$ cat src/rtl/axis_upsizer.sv
// axis_upsizer: packs RATIO narrow AXI-Stream beats into one wide beat with a
// per-lane keep mask. s_tlast closes the wide word early so packets never
// share a wide beat. Also counts delivered packets (m_tlast handshakes).
module axis_upsizer #(
    parameter int DW    = 8,
    parameter int RATIO = 4,
    parameter int CW    = 16
) (
    input  logic                  clock,
    input  logic                  reset,
    input  logic [DW-1:0]         s_tdata,
    input  logic                  s_tvalid,
    output logic                  s_tready,
    input  logic                  s_tlast,
    output logic [DW*RATIO-1:0]   m_tdata,
    output logic [RATIO-1:0]      m_tkeep,
    output logic                  m_tvalid,
    input  logic                  m_tready,
    output logic                  m_tlast,
    output logic [CW-1:0]         pkt_count
);

    localparam int CNTW = $clog2(RATIO);
    localparam logic [CNTW-1:0] CNT_LAST = CNTW'(RATIO - 1);

    // Assembly register, lane counter and output register
    logic [DW*RATIO-1:0] asm_data_q, asm_data_d;
    logic [RATIO-1:0]    asm_keep_q, asm_keep_d;
    logic [CNTW-1:0]     cnt_q, cnt_d;
    logic [DW*RATIO-1:0] out_data_q, out_data_d;
    logic [RATIO-1:0]    out_keep_q, out_keep_d;
    logic                out_last_q, out_last_d;
    logic                out_valid_q, out_valid_d;
    logic [CW-1:0]       pkt_q, pkt_d;

    // Assembly contents with the current beat inserted at lane cnt
    logic [DW*RATIO-1:0] merged_data;
    logic [RATIO-1:0]    merged_keep;

    logic accept;
    logic complete;

    assign s_tready = !out_valid_q || m_tready;
    assign accept   = s_tvalid && s_tready;
    assign complete = accept && ((cnt_q == CNT_LAST) || s_tlast);

    // Merge the incoming beat into its lane. Lanes above cnt are still zero in
    // the assembly register, so unused lanes of a short word come out as zero.
    always_comb begin
        merged_data = asm_data_q;
        merged_keep = asm_keep_q;
        for (int unsigned i = 0; i < RATIO; i++) begin
            if (CNTW'(i) == cnt_q) begin
                merged_data[i*DW +: DW] = s_tdata;
                merged_keep[i]          = 1'b1;
            end
        end
    end

    // Next-state: assembly/lane counter update, output load/drain, packet count
    always_comb begin
        asm_data_d  = asm_data_q;
        asm_keep_d  = asm_keep_q;
        cnt_d       = cnt_q;
        out_data_d  = out_data_q;
        out_keep_d  = out_keep_q;
        out_last_d  = out_last_q;
        out_valid_d = out_valid_q;
        pkt_d       = pkt_q;

        if (out_valid_q && m_tready) begin
            out_valid_d = 1'b0;
            if (out_last_q) begin
                pkt_d = pkt_q + 1'b1;
            end
        end

        // A load in the same cycle as a drain overrides the drain
        if (complete) begin
            out_data_d  = merged_data;
            out_keep_d  = merged_keep;
            out_last_d  = s_tlast;
            out_valid_d = 1'b1;
            asm_data_d  = '0;
            asm_keep_d  = '0;
            cnt_d       = '0;
        end else if (accept) begin
            asm_data_d = merged_data;
            asm_keep_d = merged_keep;
            cnt_d      = cnt_q + 1'b1;
        end
    end

    // State registers with synchronous reset; partial words are discarded
    always_ff @(posedge clock) begin
        if (reset) begin
            asm_data_q  <= '0;
            asm_keep_q  <= '0;
            cnt_q       <= '0;
            out_data_q  <= '0;
            out_keep_q  <= '0;
            out_last_q  <= 1'b0;
            out_valid_q <= 1'b0;
            pkt_q       <= '0;
        end else begin
            asm_data_q  <= asm_data_d;
            asm_keep_q  <= asm_keep_d;
            cnt_q       <= cnt_d;
            out_data_q  <= out_data_d;
            out_keep_q  <= out_keep_d;
            out_last_q  <= out_last_d;
            out_valid_q <= out_valid_d;
            pkt_q       <= pkt_d;
        end
    end

    assign m_tdata   = out_data_q;
    assign m_tkeep   = out_keep_q;
    assign m_tlast   = out_last_q;
    assign m_tvalid  = out_valid_q;
    assign pkt_count = pkt_q;

endmodule
$ cat config.mk
export PLATFORM = asap7
export DESIGN_NAME = axis_upsizer
export DESIGN_NICKNAME = d
export VERILOG_FILES = /design/src/rtl/axis_upsizer.sv
export SDC_FILE = /design/constraint.sdc
export NUM_CORES = 1
export LEC_CHECK = 0
export BUFFER_PORTS_ARGS = -buffer_cell BUFx2_ASAP7_75t_R
export CAP_MARGIN = 10
export CORE_MARGIN = 1.2
export CORE_UTILIZATION = 47
export CORNER = TC
export DETAILED_ROUTE_END_ITERATION = 8
export PLACE_DENSITY = 0.79
export SYNTH_ARGS = -nofsm -noshare
export SYNTH_HDL_FRONTEND = slang
export SYNTH_SLANG_ARGS = --single-unit
export TNS_END_PERCENT = 5
$ cat constraint.sdc
# times in ps, capacitances in fF
create_clock -name clock -period 335 [get_ports clock]
set_input_delay 0 -clock clock [delete_from_list [all_inputs] [get_ports clock]]
set_output_delay 0 -clock clock [all_outputs]
set_load 1 [all_outputs]
==> impl_results.md <==
- Core area: 124.3 um^2
- Vias in the first global route: 3778
- Worst Tran Pin Value: 130.0 ps
- Initial DRT Pass Iterations: 4
- Setup slack, reg-to-reg: 48 ps
- Cell area after layout: 68.70 um^2
- Max frequency: 3.489 GHz
- Adder-cell share of the synthesized area: 0%
- Vias: 4105
- H-tree levels: 3
- Worst Hold Class: primary input to flop
- Critical path startpoint: m_tvalid
- Die area: 188.0 um^2
- Syn_area_per_cell: 0.1376 um^2
- First-pass GRT wire length: 1884 um
- Synth area leaders: DFFHQNx1 (45%), OA211x2 (13%), NAND2x1 (11%), AOI211x1 (9.3%), INVx1 (4.4%)
- Final Hold Viols: 0
- Clock Root Buffer: BUFx4
- Worst Path Required: 385 ps
- Yosys warnings: 1
- Post-synthesis xor/xnor area fraction: 1.091%
- Synth top area share: 44.62%
- Die width: 13.71 um
- Worst setup path class: flop to flop
- R2R cell count: 5
- Hold_sp: s_tlast
- I/O Pins: 68
- R2r endpoint: m_tdata[14]
- Post-DP HPWL: 736.6 um
- RSZ-0062 raised after global routing: false
- Maximum VDD drop: 5773 uV
- Max-cap violation count: 0
- Clock skew: 4.133 ps
- Skew-Pair Late Insertion Delay: 65 ps
- Buffers added on ports: 67
- Area grow syn2layout: 14.26%
- Crit path capture: m_tdata[14]
- Seq/Total Area, Yosys: 44.62%
- Critical path arrival: 336 ps
- Setup TNS: 0 ps
- Final setup fails: 0
- Placed Area: 64.90 um^2
- Psw: 0.1673 mW
- WHS: 5.365 ps
- Slew Viols, Final: 0
- Setup repair bufs after CTS: 0
- Final min period: 286.6 ps
- Num CTS Buffers: 9
- CP Capture Type: flop
- Part of the power in registers: 53.8%
- Most frequent cells in the layout: BUFx2 (94), DFFHQNx1 (92), NAND2x1 (75)
- Cell taking the most area after synthesis: DFFHQNx1
- Initial drt markers: 77
- Logic pwr share: 13.8%
- Largest net degree at the start of global routing: 36
- Mapped Area: 60.13 um^2
- # clock sinks: 92
- Post-route ant nets: 0
- Max Root-Sink Buffers: 2
- Residual DRC: 0
- Part of the cycle the worst path needs: 85.55%
- Layout Nets: 523
- Compound-Gate Fraction of Synth Area: 24.73%
- TritonCTS clock tree: built
- Power per cell area: 9567 mW/mm^2
- Starting Density: 48.36%
- Most common cell after layout, fill and taps aside: BUFx2
- Synthesized flop and latch total: 92
- CP Launch Type: flop
- Pint: 0.4899 mW
- Fill cells: 593
- Clk network pwr share: 32.4%
- Fin util: 55.25%
- Post-Syn Instances: 437
- Mapped Nets: 450
- WL/cell: 1.961 um
- GR Overflow Total: 0
- Row cnt: 41
- Chip Height: 13.71 um
- Critical-path maximum fanout: 35
- GRT Total Usage: 7.634%
- Clock transition at path regs: 27 ps
- Simple-gate area share of the yosys netlist: 20.08%
- N_diodes: 0
- Sw frac: 25.46%
- Gpl congestion: 0.5404
- Vias per cell: 6.876
- Count of different cell masters after synthesis: 27
- Routed wire length: 1171 um
- Slew headroom: 59.36%
- Static leakage: 58.99 nW
- Main combinational cell family by area after synthesis: compound AO/OA/AOI/OAI gates
- R2R Path Start: m_tvalid
- Status: finished clean
- Layout cell share with drive strength beyond 1: 40.00%
==> cell usage after synthesis, drive strengths merged <==
library cell  number
NAND2             79
AO32               2
NOR2               3
AOI211            32
XNOR2              4
AOI21              4
OR5                1
OR4                8
AND2               9
OA211             67
AO21               1
BUF               36
OR3               13
AND3              15
OR2                4
OA21               2
DFFHQN            92
OAI21              4
INV               61
==> power by group through the flow <==
| stage | sequential [mW] | clock (mW) | combinational, mW |
|---|---|---|---|
| 4_1_cts | 0.354 | 0.214 | 0.0912 |
| 3_5_place_dp | 0.367 | 0 | 0.0848 |
| 5_1_grt | 0.354 | 0.223 | 0.0958 |
| 2_1_floorplan | 0.365 | 0 | 0.0714 |
| 6_report | 0.354 | 0.213 | 0.0910 |
| 3_3_place_gp | 0.367 | 0 | 0.0840 |
==> per-stage QoR <==
stage	power, mW	setup WS [ps]	instances
after global placement	0.4512	59.25	556
after detailed placement	0.4522	53.46	556
after floorplan	0.4368	64.17	437
after global routing	0.6737	41.08	597
after CTS	0.6592	54.61	597
final	0.6572	48.42	597
==> per-layer routing <==
layer,global-route usage (%),wire length (um),vias up
M6,0,0,0
M7,0,0,-
M1,-,-,1623
M5,1.368,19,0
M4,3.291,129,34
M3,14.54,552,271
M2,18.09,469,2177
==> repair_timing <==
item,CTS,global route
hold endpoints to repair,88,0
resized for setup,0,0
hold buffers,25,0
==> cell type report <==
cell class              instances  area, um^2  share of cell area, %
clock buffers                  15       1.881                  2.738
clock inverters                 1      0.1021                 0.1486
inverters                      61       2.668                  3.884
multi-input cells             248       27.60                  40.17
flip-flops and latches         92       26.83                  39.05
well taps                      82       2.391                  3.480
repair buffers                 98       7.232                  10.53
==> critical path, stage by stage (launching register included) <==
cell and delay, ps:
DFFHQNx1 61, OR2x2 34, AND2x4 31, OA21x2 53, OA211x2 66, AOI211x1 17
==> how the worst min path moves through the flow <==
stage | endpoint | depth (start not counted)
4_1_cts | asm_keep_q[1] | 5
6_report | asm_keep_q[1] | 5
2_1_floorplan | m_tkeep[3] | 2
5_1_grt | asm_keep_q[1] | 5
3_3_place_gp | m_tvalid | 3
3_5_place_dp | m_tvalid | 3
==> kinds of logic after synthesis <==
family	count (synthesis)
AND/OR/NAND/NOR	132
XOR/XNOR	4
buffers and inverters	97
flip-flops	92
AO/OA/AOI/OAI	112
==> flip-flops by register name, summed over array words and instances (netlist names) <==
register    flops
asm_data_q     32
m_tdata        32
cnt_q           2
m_tlast         1
pkt_count      16
asm_keep_q      4
m_tvalid        1
m_tkeep         4
Power figures use the tool's default switching activity.
